File: config.mk
export PLATFORM = asap7
export DESIGN_NAME = instr_fetch_flat
export DESIGN_NICKNAME = d
export VERILOG_FILES = /design/src/rtl/instr_fetch_pkg.sv /design/src/rtl/instr_fetch_if.sv /design/src/rtl/instr_fetch.sv /design/src/flat_wrapper.sv
export SDC_FILE = /design/constraint.sdc
export NUM_CORES = 1
export LEC_CHECK = 0
export BUFFER_PORTS_ARGS = -buffer_cell BUFx4_ASAP7_75t_R
export CORE_UTILIZATION = 45
export CORNER = TC
export CTS_BUF_LIST = BUFx4_ASAP7_75t_R
export DETAILED_ROUTE_END_ITERATION = 12
export GPL_TIMING_DRIVEN = 0
export MAX_ROUTING_LAYER = M5
export PLACE_DENSITY = 0.83
export SLEW_MARGIN = 20
export SYNTH_ARGS = -nofsm -noshare
export SYNTH_HDL_FRONTEND = slang
export SYNTH_SLANG_ARGS = --single-unit
export TNS_END_PERCENT = 100
File: constraint.sdc
# times in ps, capacitances in fF
create_clock -name clk -period 270 [get_ports clk]
set_input_delay 27 -clock clk [delete_from_list [all_inputs] [get_ports clk]]
set_output_delay 27 -clock clk [all_outputs]
set_load 0.5 [all_outputs]
File: src/rtl/instr_fetch_pkg.sv
// Shared processor definitions for the fetch stage: the default bus geometry,
// the fetch FSM encoding and the canonical NOP word.
package instr_fetch_pkg;

  localparam int ADDR_W_DEFAULT = 8;
  localparam int DEPTH_DEFAULT  = 64;

  // addi x0, x0, 0 -- what a bubble looks like when decode wants a real word
  localparam logic [31:0] NOP_INSTR = 32'h0000_0013;

  typedef enum logic [1:0] {
    ST_IDLE = 2'd0,
    ST_RUN  = 2'd1,
    ST_HALT = 2'd2
  } fetch_state_e;

endpackage

File: src/rtl/instr_fetch_if.sv
// Fetch-stage bus: instruction-memory port, control inputs from the core and
// the valid/ready output towards decode.
interface instr_fetch_if
  import instr_fetch_pkg::*;
#(
  parameter int ADDR_W = ADDR_W_DEFAULT
) ();

  logic [ADDR_W-1:0] imem_addr;
  logic [31:0]       imem_data;
  logic              redirect_valid;
  logic [ADDR_W-1:0] redirect_pc;
  logic              halt_req;
  logic              out_valid;
  logic              out_ready;
  logic [31:0]       out_instr;
  logic [ADDR_W-1:0] out_pc;
  logic              halted;

  // The fetch unit itself sits on the slave side of this bus
  modport slave (
    output imem_addr,
    input  imem_data,
    input  redirect_valid,
    input  redirect_pc,
    input  halt_req,
    output out_valid,
    input  out_ready,
    output out_instr,
    output out_pc,
    output halted
  );

  modport master (
    input  imem_addr,
    output imem_data,
    output redirect_valid,
    output redirect_pc,
    output halt_req,
    input  out_valid,
    output out_ready,
    input  out_instr,
    input  out_pc,
    input  halted
  );

endinterface

File: src/rtl/instr_fetch.sv
// Instruction fetch stage: PC register, combinational memory read and a
// single registered output slot with valid/ready backpressure.
module instr_fetch
  import instr_fetch_pkg::*;
#(
  parameter int ADDR_W   = ADDR_W_DEFAULT,
  parameter int DEPTH    = DEPTH_DEFAULT,
  parameter int RESET_PC = 0
) (
  input  logic         clk,
  input  logic         rst_n,
  instr_fetch_if.slave bus
);

  localparam logic [ADDR_W-1:0] PC_LAST  = ADDR_W'(DEPTH - 1);
  localparam logic [ADDR_W-1:0] PC_RESET = ADDR_W'(RESET_PC);
  localparam logic [ADDR_W:0]   DEPTH_W  = (ADDR_W + 1)'(DEPTH);

  fetch_state_e      state;
  fetch_state_e      state_next;
  logic [ADDR_W-1:0] pc;
  logic [ADDR_W-1:0] pc_plus;
  logic [ADDR_W-1:0] redirect_target;
  logic              fire;
  logic              halted;
  logic              held_valid;
  logic [31:0]       held_instr;
  logic [ADDR_W-1:0] held_pc;

  always_ff @(posedge clk or negedge rst_n) begin
    if (!rst_n) begin
      state <= ST_IDLE;
    end else begin
      state <= state_next;
    end
  end

  // A redirect always lands in RUN, whatever state we were in
  always_comb begin
    state_next = state;
    if (bus.redirect_valid) begin
      state_next = ST_RUN;
    end else begin
      case (state)
        ST_IDLE: state_next = ST_RUN;
        ST_RUN:  state_next = bus.halt_req ? ST_HALT : ST_RUN;
        ST_HALT: state_next = ST_HALT;
        default: state_next = ST_IDLE;
      endcase
    end
  end

  always_comb begin
    fire   = 1'b0;
    halted = 1'b0;
    case (state)
      ST_RUN:  fire = !bus.redirect_valid && !bus.halt_req &&
                      (!held_valid || bus.out_ready);
      ST_HALT: halted = 1'b1;
      default: ;
    endcase
  end

  // The modulo is widened by one bit so DEPTH == 2**ADDR_W stays representable
  always_comb begin
    pc_plus         = (pc == PC_LAST) ? '0 : pc + ADDR_W'(1);
    redirect_target = ADDR_W'({1'b0, bus.redirect_pc} % DEPTH_W);
  end

  always_ff @(posedge clk or negedge rst_n) begin
    if (!rst_n) begin
      pc         <= PC_RESET;
      held_valid <= 1'b0;
      held_instr <= '0;
      held_pc    <= '0;
    end else if (bus.redirect_valid) begin
      pc         <= redirect_target;
      held_valid <= 1'b0;
    end else if (fire) begin
      held_instr <= bus.imem_data;
      held_pc    <= pc;
      held_valid <= 1'b1;
      pc         <= pc_plus;
    end else if (held_valid && bus.out_ready) begin
      held_valid <= 1'b0;
    end
  end

  assign bus.imem_addr = pc;
  assign bus.out_valid = held_valid;
  assign bus.out_instr = held_instr;
  assign bus.out_pc    = held_pc;
  assign bus.halted    = halted;

  // A stalled output must not move until decode takes it or a redirect flushes it
  property p_stall_holds;
    @(posedge clk) disable iff (!rst_n)
      (held_valid && !bus.out_ready && !bus.redirect_valid) |=>
        (held_valid && $stable(held_pc) && $stable(held_instr));
  endproperty
  a_stall_holds: assert property (p_stall_holds);

endmodule

File: src/flat_wrapper.sv
// flat-port wrapper written by rule: the top's interface ports become plain ports
module instr_fetch_flat import instr_fetch_pkg::*;
#(
  parameter int ADDR_W   = ADDR_W_DEFAULT,
  parameter int DEPTH    = DEPTH_DEFAULT,
  parameter int RESET_PC = 0
)
  (clk, rst_n, bus_imem_addr, bus_imem_data, bus_redirect_valid, bus_redirect_pc, bus_halt_req, bus_out_valid, bus_out_ready, bus_out_instr, bus_out_pc, bus_halted);
  instr_fetch_if #(.ADDR_W(ADDR_W)) bus_i ();
  input  logic clk;
  input  logic rst_n;
  output wire logic [$bits(bus_i.imem_addr)-1:0] bus_imem_addr;
  input wire logic [$bits(bus_i.imem_data)-1:0] bus_imem_data;
  input wire logic [$bits(bus_i.redirect_valid)-1:0] bus_redirect_valid;
  input wire logic [$bits(bus_i.redirect_pc)-1:0] bus_redirect_pc;
  input wire logic [$bits(bus_i.halt_req)-1:0] bus_halt_req;
  output wire logic [$bits(bus_i.out_valid)-1:0] bus_out_valid;
  input wire logic [$bits(bus_i.out_ready)-1:0] bus_out_ready;
  output wire logic [$bits(bus_i.out_instr)-1:0] bus_out_instr;
  output wire logic [$bits(bus_i.out_pc)-1:0] bus_out_pc;
  output wire logic [$bits(bus_i.halted)-1:0] bus_halted;
  assign bus_imem_addr = bus_i.imem_addr;
  assign bus_i.imem_data = bus_imem_data;
  assign bus_i.redirect_valid = bus_redirect_valid;
  assign bus_i.redirect_pc = bus_redirect_pc;
  assign bus_i.halt_req = bus_halt_req;
  assign bus_out_valid = bus_i.out_valid;
  assign bus_i.out_ready = bus_out_ready;
  assign bus_out_instr = bus_i.out_instr;
  assign bus_out_pc = bus_i.out_pc;
  assign bus_halted = bus_i.halted;
  instr_fetch #(.ADDR_W(ADDR_W), .DEPTH(DEPTH), .RESET_PC(RESET_PC)) u_core (.clk(clk), .rst_n(rst_n), .bus(bus_i));
endmodule
==> impl_results.md, run 1 <==
- Gr ovfl total: 0
- Net count, final: 435
- Worst Hold Class: in2async
- WL M4: 95 um
- Final hold viol count: 1
- PortBufs: 92
- Rel. slew slack: 58.5%
- Clk sinks: 51
- Die Y: 10.7 um
- Distinct cells, synth: 27
- Final setup TNS: 0 ps
- Clk root buf: BUFx4
- Pwr dens: 12600 mW/mm^2
- Total Routing Usage GR: 10.1%
- Num CTS Buffers: 5
- Rows: 32
- Logic pwr share: 37.5%
- Post-synth top area share: 56.2%
- Fin Hold WS: -0.176 ps
- Fin util: 64.8%
- Crit path time final: 252 ps
- M2 WL: 253 um
- # diodes: 0
- Core footprint: 75.1 um^2
- Initial core utilization: 45.8%
- CP startpoint kind: flop
- Share of cells above drive strength 1: 43.0%
- Required time of the critical path: 313 ps
- Num ports: 95
- Non-Filler Instances: 455
- Post-Syn Area: 34.4 um^2
- Most frequent cells in the layout: BUFx4, INVx1, DFFASRHQNx1, TIEHIx1, AO21x1
- Vias in the first global route: 2576
- Switching share of power: 28.0%
- Largest net degree at the start of global routing: 52
- Global-route wire length before repair: 1140 um
- Final setup margin: 17.9 ps
- Part of the power in registers: 44.8%
- RD Place Congestion: 0.552
- Post-CTS sizing: 0
- Max_cap viols: 0
- Worst slack, placed: 22.5 ps
- FMAX: 3.97 GHz
- # Post-CTS Setup Buffers: 0
- Clock buffer depth: 2
- Status: finished with violations
- Overall Power: 614 uW
- Synth-to-Final Area Change: 41.6%
- Top cells by area, synth: DFFASRHQNx1, AO21x1, AND2x2
- Finished Cell Area: 48.7 um^2
- Yosys reg bits: 51
- Static leakage: 36.4 nW
- Post-synth top area cell: DFFASRHQNx1
- Pint: 442 uW
- Hold-fix buffers, CTS: 1
- Sequential cell area fraction in the yosys report: 56.2%
- Crit end category: flop
- Peak supply drop: 2.86 mV
- Worst Path Max Fanout: 10
- DRT antenna net count: 0
- Via density per instance: 5.65
- Slew Limit Fails: 0
- Synth Instances: 239
- Clk slew on worst S/H paths: 28 ps
- RSZ-0062 raised after global routing: no
- Arrival @ worst endpoint: 295 ps
- Die width: 10.7 um
- WL final: 709 um
- Slew @ Worst Pin: 133 ps
- Endpoints failing setup: 0
- Inst Count DP: 445
- Placed Instance Area: 47.8 um^2
- Mean Syn Cell Area: 0.144 um^2
- Failing checks: hold timing
- Clock power share: 17.7%
- Die area: 115 um^2
- Critical setup path kind: reg2reg
- Tcrit/Tclk final: 93.4%
- DR iter-0 viols: 49
- Clock Skew: 4.54 ps
- Yosys warns: 1
- Skew-Pair Late Insertion Delay: 58 ps
- H-tree depth: 2
- Via count: 2572
- Detailed placement HPWL: 550 um
- TritonRoute pass-1 iters: 4
- Drc violations: 0
- M3 WL: 322 um
- Most common cell after layout, fill and taps aside: BUFx4
- Psw: 172 uW
- CTS tree: built
- WL/cell: 1.56 um
-- path summary, 6_finish.rpt --
kind                                                           start                              endpoint  slack (ps)  cells after the start
worst max register to register             u_core.state[0]$_DFF_PN0_   u_core.bus.imem_addr[6]$_DFFE_PN0P_          18                      5
worst max-delay path                       u_core.state[0]$_DFF_PN0_   u_core.bus.imem_addr[6]$_DFFE_PN0P_          18                      5
worst min register to register  u_core.bus.out_instr[21]$_DFFE_PN0P_  u_core.bus.out_instr[21]$_DFFE_PN0P_          69                      2
worst min-delay path                                           rst_n   u_core.bus.out_instr[6]$_DFFE_PN0P_        -0.2                      2
min in group clk                                        bus_halt_req             u_core.state[0]$_DFF_PN0_           3                      3
max in group asynchronous                                      rst_n   u_core.bus.out_instr[8]$_DFFE_PN0P_         227                      2
-- metal layers --
| metal | vias to the layer above | track usage [%] | share of wire (%) |
|---|---|---|---|
| M6 | 0 | - | 0 |
| M1 | 996 | - | - |
| M2 | 1349 | 16.2 | 36 |
| M3 | 177 | 15.1 | 45 |
| M7 | - | - | 0 |
| M5 | 0 | 2.65 | 5.2 |
| M4 | 50 | 4.20 | 13 |
-- synthesized netlist by cell type (all sizes together) --
cell type and n:
AND2 32, AND3 1, AND4 3, AND5 2, AO21 36, AO221 1, AO32 3, AOI21 1
AOI211 1, BUF 11, DFFASRHQN 51, INV 52, NAND2 10, NOR2 6, OA21 11, OA211 2
OR2 5, OR3 4, OR4 2, OR5 2, TIEHI 1, XNOR2 2
-- state kept, by name, indices dropped and copies added, names as in the netlist --
| signal | count |
|---|---|
| u_core.bus.out_valid | 1 |
| u_core.state | 2 |
| u_core.bus.imem_addr | 8 |
| u_core.bus.out_pc | 8 |
| u_core.bus.out_instr | 32 |
-- critical path, cell delays in order (launching register included) --
cell	delay (ps)
DFFASRHQNx1	77
NOR2x1	20
AND4x2	45
BUFx3	31
AND5x1	43
OR2x2	20
-- final cells by class --
class,instances,area (um^2)
Fill cell,440,26.4
Sequential cell,51,19.3
Multi-Input combinational cell,124,11.7
Timing Repair Buffer,94,9.54
Inverter,52,2.29
Tie cell,51,2.23
Tap cell,64,1.87
Buffer,11,1.04
Clock buffer,6,0.612
Clock inverter,2,0.117
-- cells by family after synthesis --
kind of cell	after synthesis	share of synthesized area (%)
and+or+nand+nor	67	17.6
buffers and inverters	63	9.67
AOI/OAI and AO/OA	55	15.4
DFF	51	56.2
xor gates and xnor gates	2	0.933
other	1	0.127
-- power by group through the flow --
stage               sequential (mW)  clock (mW)  combinational (mW)
finish                        0.275       0.108               0.231
CTS                           0.276       0.111               0.233
global placement              0.281           0               0.230
global route                  0.278       0.117               0.243
detailed placement            0.282           0               0.231
floorplan                     0.279           0               0.112
Note: power is estimated with default switching activity, not from simulation.
==> run 2: changes to the inputs <==
--- a/config.mk
+++ b/config.mk
@@ -5,6 +5,7 @@
 export SDC_FILE = /design/constraint.sdc
 export NUM_CORES = 1
 export LEC_CHECK = 0
+export ABC_AREA = 1
 export BUFFER_PORTS_ARGS = -buffer_cell BUFx4_ASAP7_75t_R
 export CORE_UTILIZATION = 45
 export CORNER = TC
==> run 2 against run 1 <==
Compared with the run above:
- the flow now finishes without violations
- total power grew 7.9%
- maximum frequency up 1.5%
- synthesized cell count up 2.5%
- clock skew fell by 0.26 ps
- core utilization up 4.3 points
- global-route usage grew 0.15 points
- critical path depth rose by 3
- via count increased by 2.6%
- area after synthesis grew 5.6%
- setup slack better by 3.8 ps
- worst hold slack better by 0.29 ps
- largest cell class unchanged
- critical path type unchanged
==> impl_results.md, run 2 <==
- Clk slew on worst S/H paths: 28 ps (about the same)
- Rows: 32 (unchanged)
- Num CTS Buffers: 5 (unchanged)
- Net count, final: 477 (was 435)
- Core footprint: 77.0 um^2 (was 75.1 um^2)
- Post-synth ARST share: 100% (unchanged)
- Crit end category: flop (unchanged)
- Static leakage: 39.1 nW (was 36.4 nW)
- Worst Hold Class: in2async (unchanged)
- Largest net degree at the start of global routing: 52 (unchanged)
- Mean Syn Cell Area: 0.148 um^2 (was 0.144 um^2)
- Top cells by count, synth: INVx1, DFFASRHQNx1, NOR2x1 (was DFFASRHQNx1, INVx1, AO21x1)
- Non-Filler Instances: 497 (was 455)
- Clock buffer depth: 2 (unchanged)
- Top cells by area, synth: DFFASRHQNx1, NOR2x1, AO21x2 (was DFFASRHQNx1, AO21x1, AND2x2)
- Share of cells above drive strength 1: 44.3% (was 43.0%)
- Post-synth top area share: 53.2% (was 56.2%)
- Overall Power: 663 uW (was 614 uW)
- Critical setup path kind: reg2reg (unchanged)
- Worst slack, placed: 31.2 ps (was 22.5 ps)
- Initial core utilization: 47.2% (was 45.8%)
- Distinct cells, synth: 22 (was 27)
- FMAX: 4.03 GHz (was 3.97 GHz)
- Most common cell after layout, fill and taps aside: BUFx4 (unchanged)
- Critical Path Start: u_core.state[1]$_DFF_PN0_ (was u_core.state[0]$_DFF_PN0_)
- Final setup TNS: 0 ps (unchanged)
- Peak supply drop: 3.52 mV (was 2.86 mV)
- PortBufs: 91 (was 92)
- Synth-to-Final Area Change: 46.5% (was 41.6%)
- Global-route wire length before repair: 1230 um (was 1140 um)
- Worst Setup EP: u_core.bus.out_instr[17]$_DFFE_PN0P_ (was u_core.bus.imem_addr[6]$_DFFE_PN0P_)
- Via density per instance: 5.31 (was 5.65)
- RD Place Congestion: 0.553 (was 0.552)
- Final hold viol count: 0 (was 1)
- CP peak stage delay: 72 ps (was 77 ps)
- Sequential cell area fraction in the yosys report: 53.2% (was 56.2%)
- Skew-Pair Late Insertion Delay: 58 ps (about the same)
- Status: finished clean (was finished with violations)
- DRT antenna net count: 0 (unchanged)
- Via count: 2640 (was 2572)
- Worst r2r src: u_core.state[1]$_DFF_PN0_ (was u_core.state[0]$_DFF_PN0_)
- Slew Limit Fails: 0 (unchanged)
- WL final: 740 um (was 709 um)
- CP startpoint kind: flop (unchanged)
- Post-Syn Area: 36.3 um^2 (was 34.4 um^2)
- Ys flop type: DFFASRHQNx1 (unchanged)
- Crit path time final: 248 ps (was 252 ps)
- Die Y: 11.0 um (was 10.7 um)
- Max reg flops: 32 (unchanged)
- Worst Path Max Fanout: 10 (unchanged)
- Clock Skew: 4.29 ps (was 4.54 ps)
- Max_cap viols: 0 (unchanged)
- Critical R2R Capture: u_core.bus.out_instr[17]$_DFFE_PN0P_ (was u_core.bus.imem_addr[6]$_DFFE_PN0P_)
- DR iter-0 viols: 69 (was 49)
- Inst Count DP: 450 (was 445)
- Post-synth top area cell: DFFASRHQNx1 (unchanged)
- Yosys warns: 1 (unchanged)
- TritonRoute pass-1 iters: 3 (was 4)
- Drc violations: 0 (unchanged)
- Gr ovfl total: 0 (unchanged)
- Pwr dens: 12500 mW/mm^2 (was 12600 mW/mm^2)
- Die width: 11.0 um (was 10.7 um)
- H-tree depth: 2 (unchanged)
- CTS tree: built (unchanged)
- Crit-path cells: INVx2 > NOR2x1 > NAND2x2 > NOR2x2 > BUFx12f > BUFx12f > NOR2x1 > AO21x2 (was NOR2x1 > AND4x2 > BUFx3 > AND5x1 > OR2x2)
- Clk sinks: 51 (unchanged)
- Total Routing Usage GR: 10.2% (was 10.1%)
- Synth Instances: 245 (was 239)
- Required time of the critical path: 311 ps (was 313 ps)
- Most frequent cells in the layout: BUFx4, INVx1, DFFASRHQNx1, TIEHIx1, NOR2x1 (was BUFx4, INVx1, DFFASRHQNx1, TIEHIx1, AO21x1)
- RSZ-0062 raised after global routing: no (unchanged)
- Endpoints failing setup: 0 (unchanged)
- Reg-to-reg setup timing slack: 22 ps (was 18 ps)
- Critical Path Slowest Stage Cell: DFFASRHQNx1 (unchanged)
- Yosys reg bits: 51 (unchanged)
- Vias in the first global route: 2631 (was 2576)
- Num ports: 95 (unchanged)
- Count leader, synth: INVx1
- Final setup margin: 21.7 ps (was 17.9 ps)
- # diodes: 0 (unchanged)
- Rel. slew slack: 60.5% (was 58.5%)
- Die area: 121 um^2 (was 115 um^2)
- Detailed placement HPWL: 539 um (was 550 um)
- Tcrit/Tclk final: 91.9% (was 93.4%)
- Slew @ Worst Pin: 127 ps (was 133 ps)
- WL/cell: 1.49 um (was 1.56 um)
- Clk root buf: BUFx4 (unchanged)
- Reg2reg path depth: 8 (was 5)
- Arrival @ worst endpoint: 289 ps (was 295 ps)
## run 2: logic make-up (layout without fill, tap and decap cells)
kind of cell / after synthesis / after routing / share of synthesized area, %
simple gates: 67 / 67 / 17.0
flops: 51 / 51 / 53.2
compound gates: 57 / 57 / 16.1
buf+inv: 65 / 203 / 11.7
other cells: 1 / 51 / 0.120
xor+xnor: 4 / 4 / 1.77
## run 2: worst max-delay path: cells and delay by family, from the launching register on
family / cells / cell delay, ps
AOI/OAI and AO/OA: 1 / 18
and+or+nand+nor: 4 / 66
buffers and inverters: 3 / 68
DFF: 1 / 72
## run 2: worst min path at each step
stage,endpoint,start,depth (start not counted)
finish,u_core.bus.out_instr[6]$_DFFE_PN0P_,rst_n,2
global route,u_core.bus.out_instr[1]$_DFFE_PN0P_,rst_n,2
CTS,u_core.state[1]$_DFF_PN0_,rst_n,2
detailed placement,u_core.bus.imem_addr[7]$_DFFE_PN0P_,bus_redirect_valid,2
global placement,u_core.bus.imem_addr[7]$_DFFE_PN0P_,bus_redirect_valid,2
floorplan,u_core.bus.imem_addr[0]$_DFFE_PN0P_,rst_n,0
## run 2: routing by layer
layer	global-route usage [%]	vias to the layer above	wire (um)
M3	15.9	156	367
M2	17.3	1379	272
M6	-	0	0
M7	-	-	0
M1	-	1054	-
M4	2.51	51	60
M5	2.71	0	40
## run 2: report_power, final
part	internal, mW	switching [mW]	total, mW
Combinational	0.174	0.0941	0.268
Sequential	0.251	0.0381	0.289
Clock	0.0373	0.0685	0.106
Total	0.462	0.201	0.663
## run 2: area by class of cell
| class | instances | area (um^2) |
|---|---|---|
| Fill cell | 399 | 23.8 |
| Clock inverter | 3 | 0.190 |
| Timing Repair Buffer | 130 | 12.1 |
| Tie cell | 51 | 2.23 |
| Buffer | 10 | 1.81 |
| Clock buffer | 5 | 0.510 |
| Tap cell | 64 | 1.87 |
| Inverter | 55 | 2.45 |
| Sequential cell | 51 | 19.3 |
| Multi-Input combinational cell | 128 | 12.7 |
## run 2: repair_timing
item,CTS,global route
resized for setup,0,0
setup buffers,0,0
hold buffers,39,0
hold endpoints to repair,89,0
## run 2: per-stage QoR
| step | utilization, % | cell area [um^2] | hold WS [ps] |
|---|---|---|---|
| 5_1_grt | 69.1 | 53.2 | 3.00 |
| 3_3_place_gp | 64.5 | 49.7 | 49.1 |
| 4_1_cts | 69.1 | 53.2 | 3.58 |
| 6_report | 69.1 | 53.2 | 0.115 |
| 2_1_floorplan | - | 38.5 | 5.84 |
| 3_5_place_dp | 64.5 | 49.7 | 49.3 |
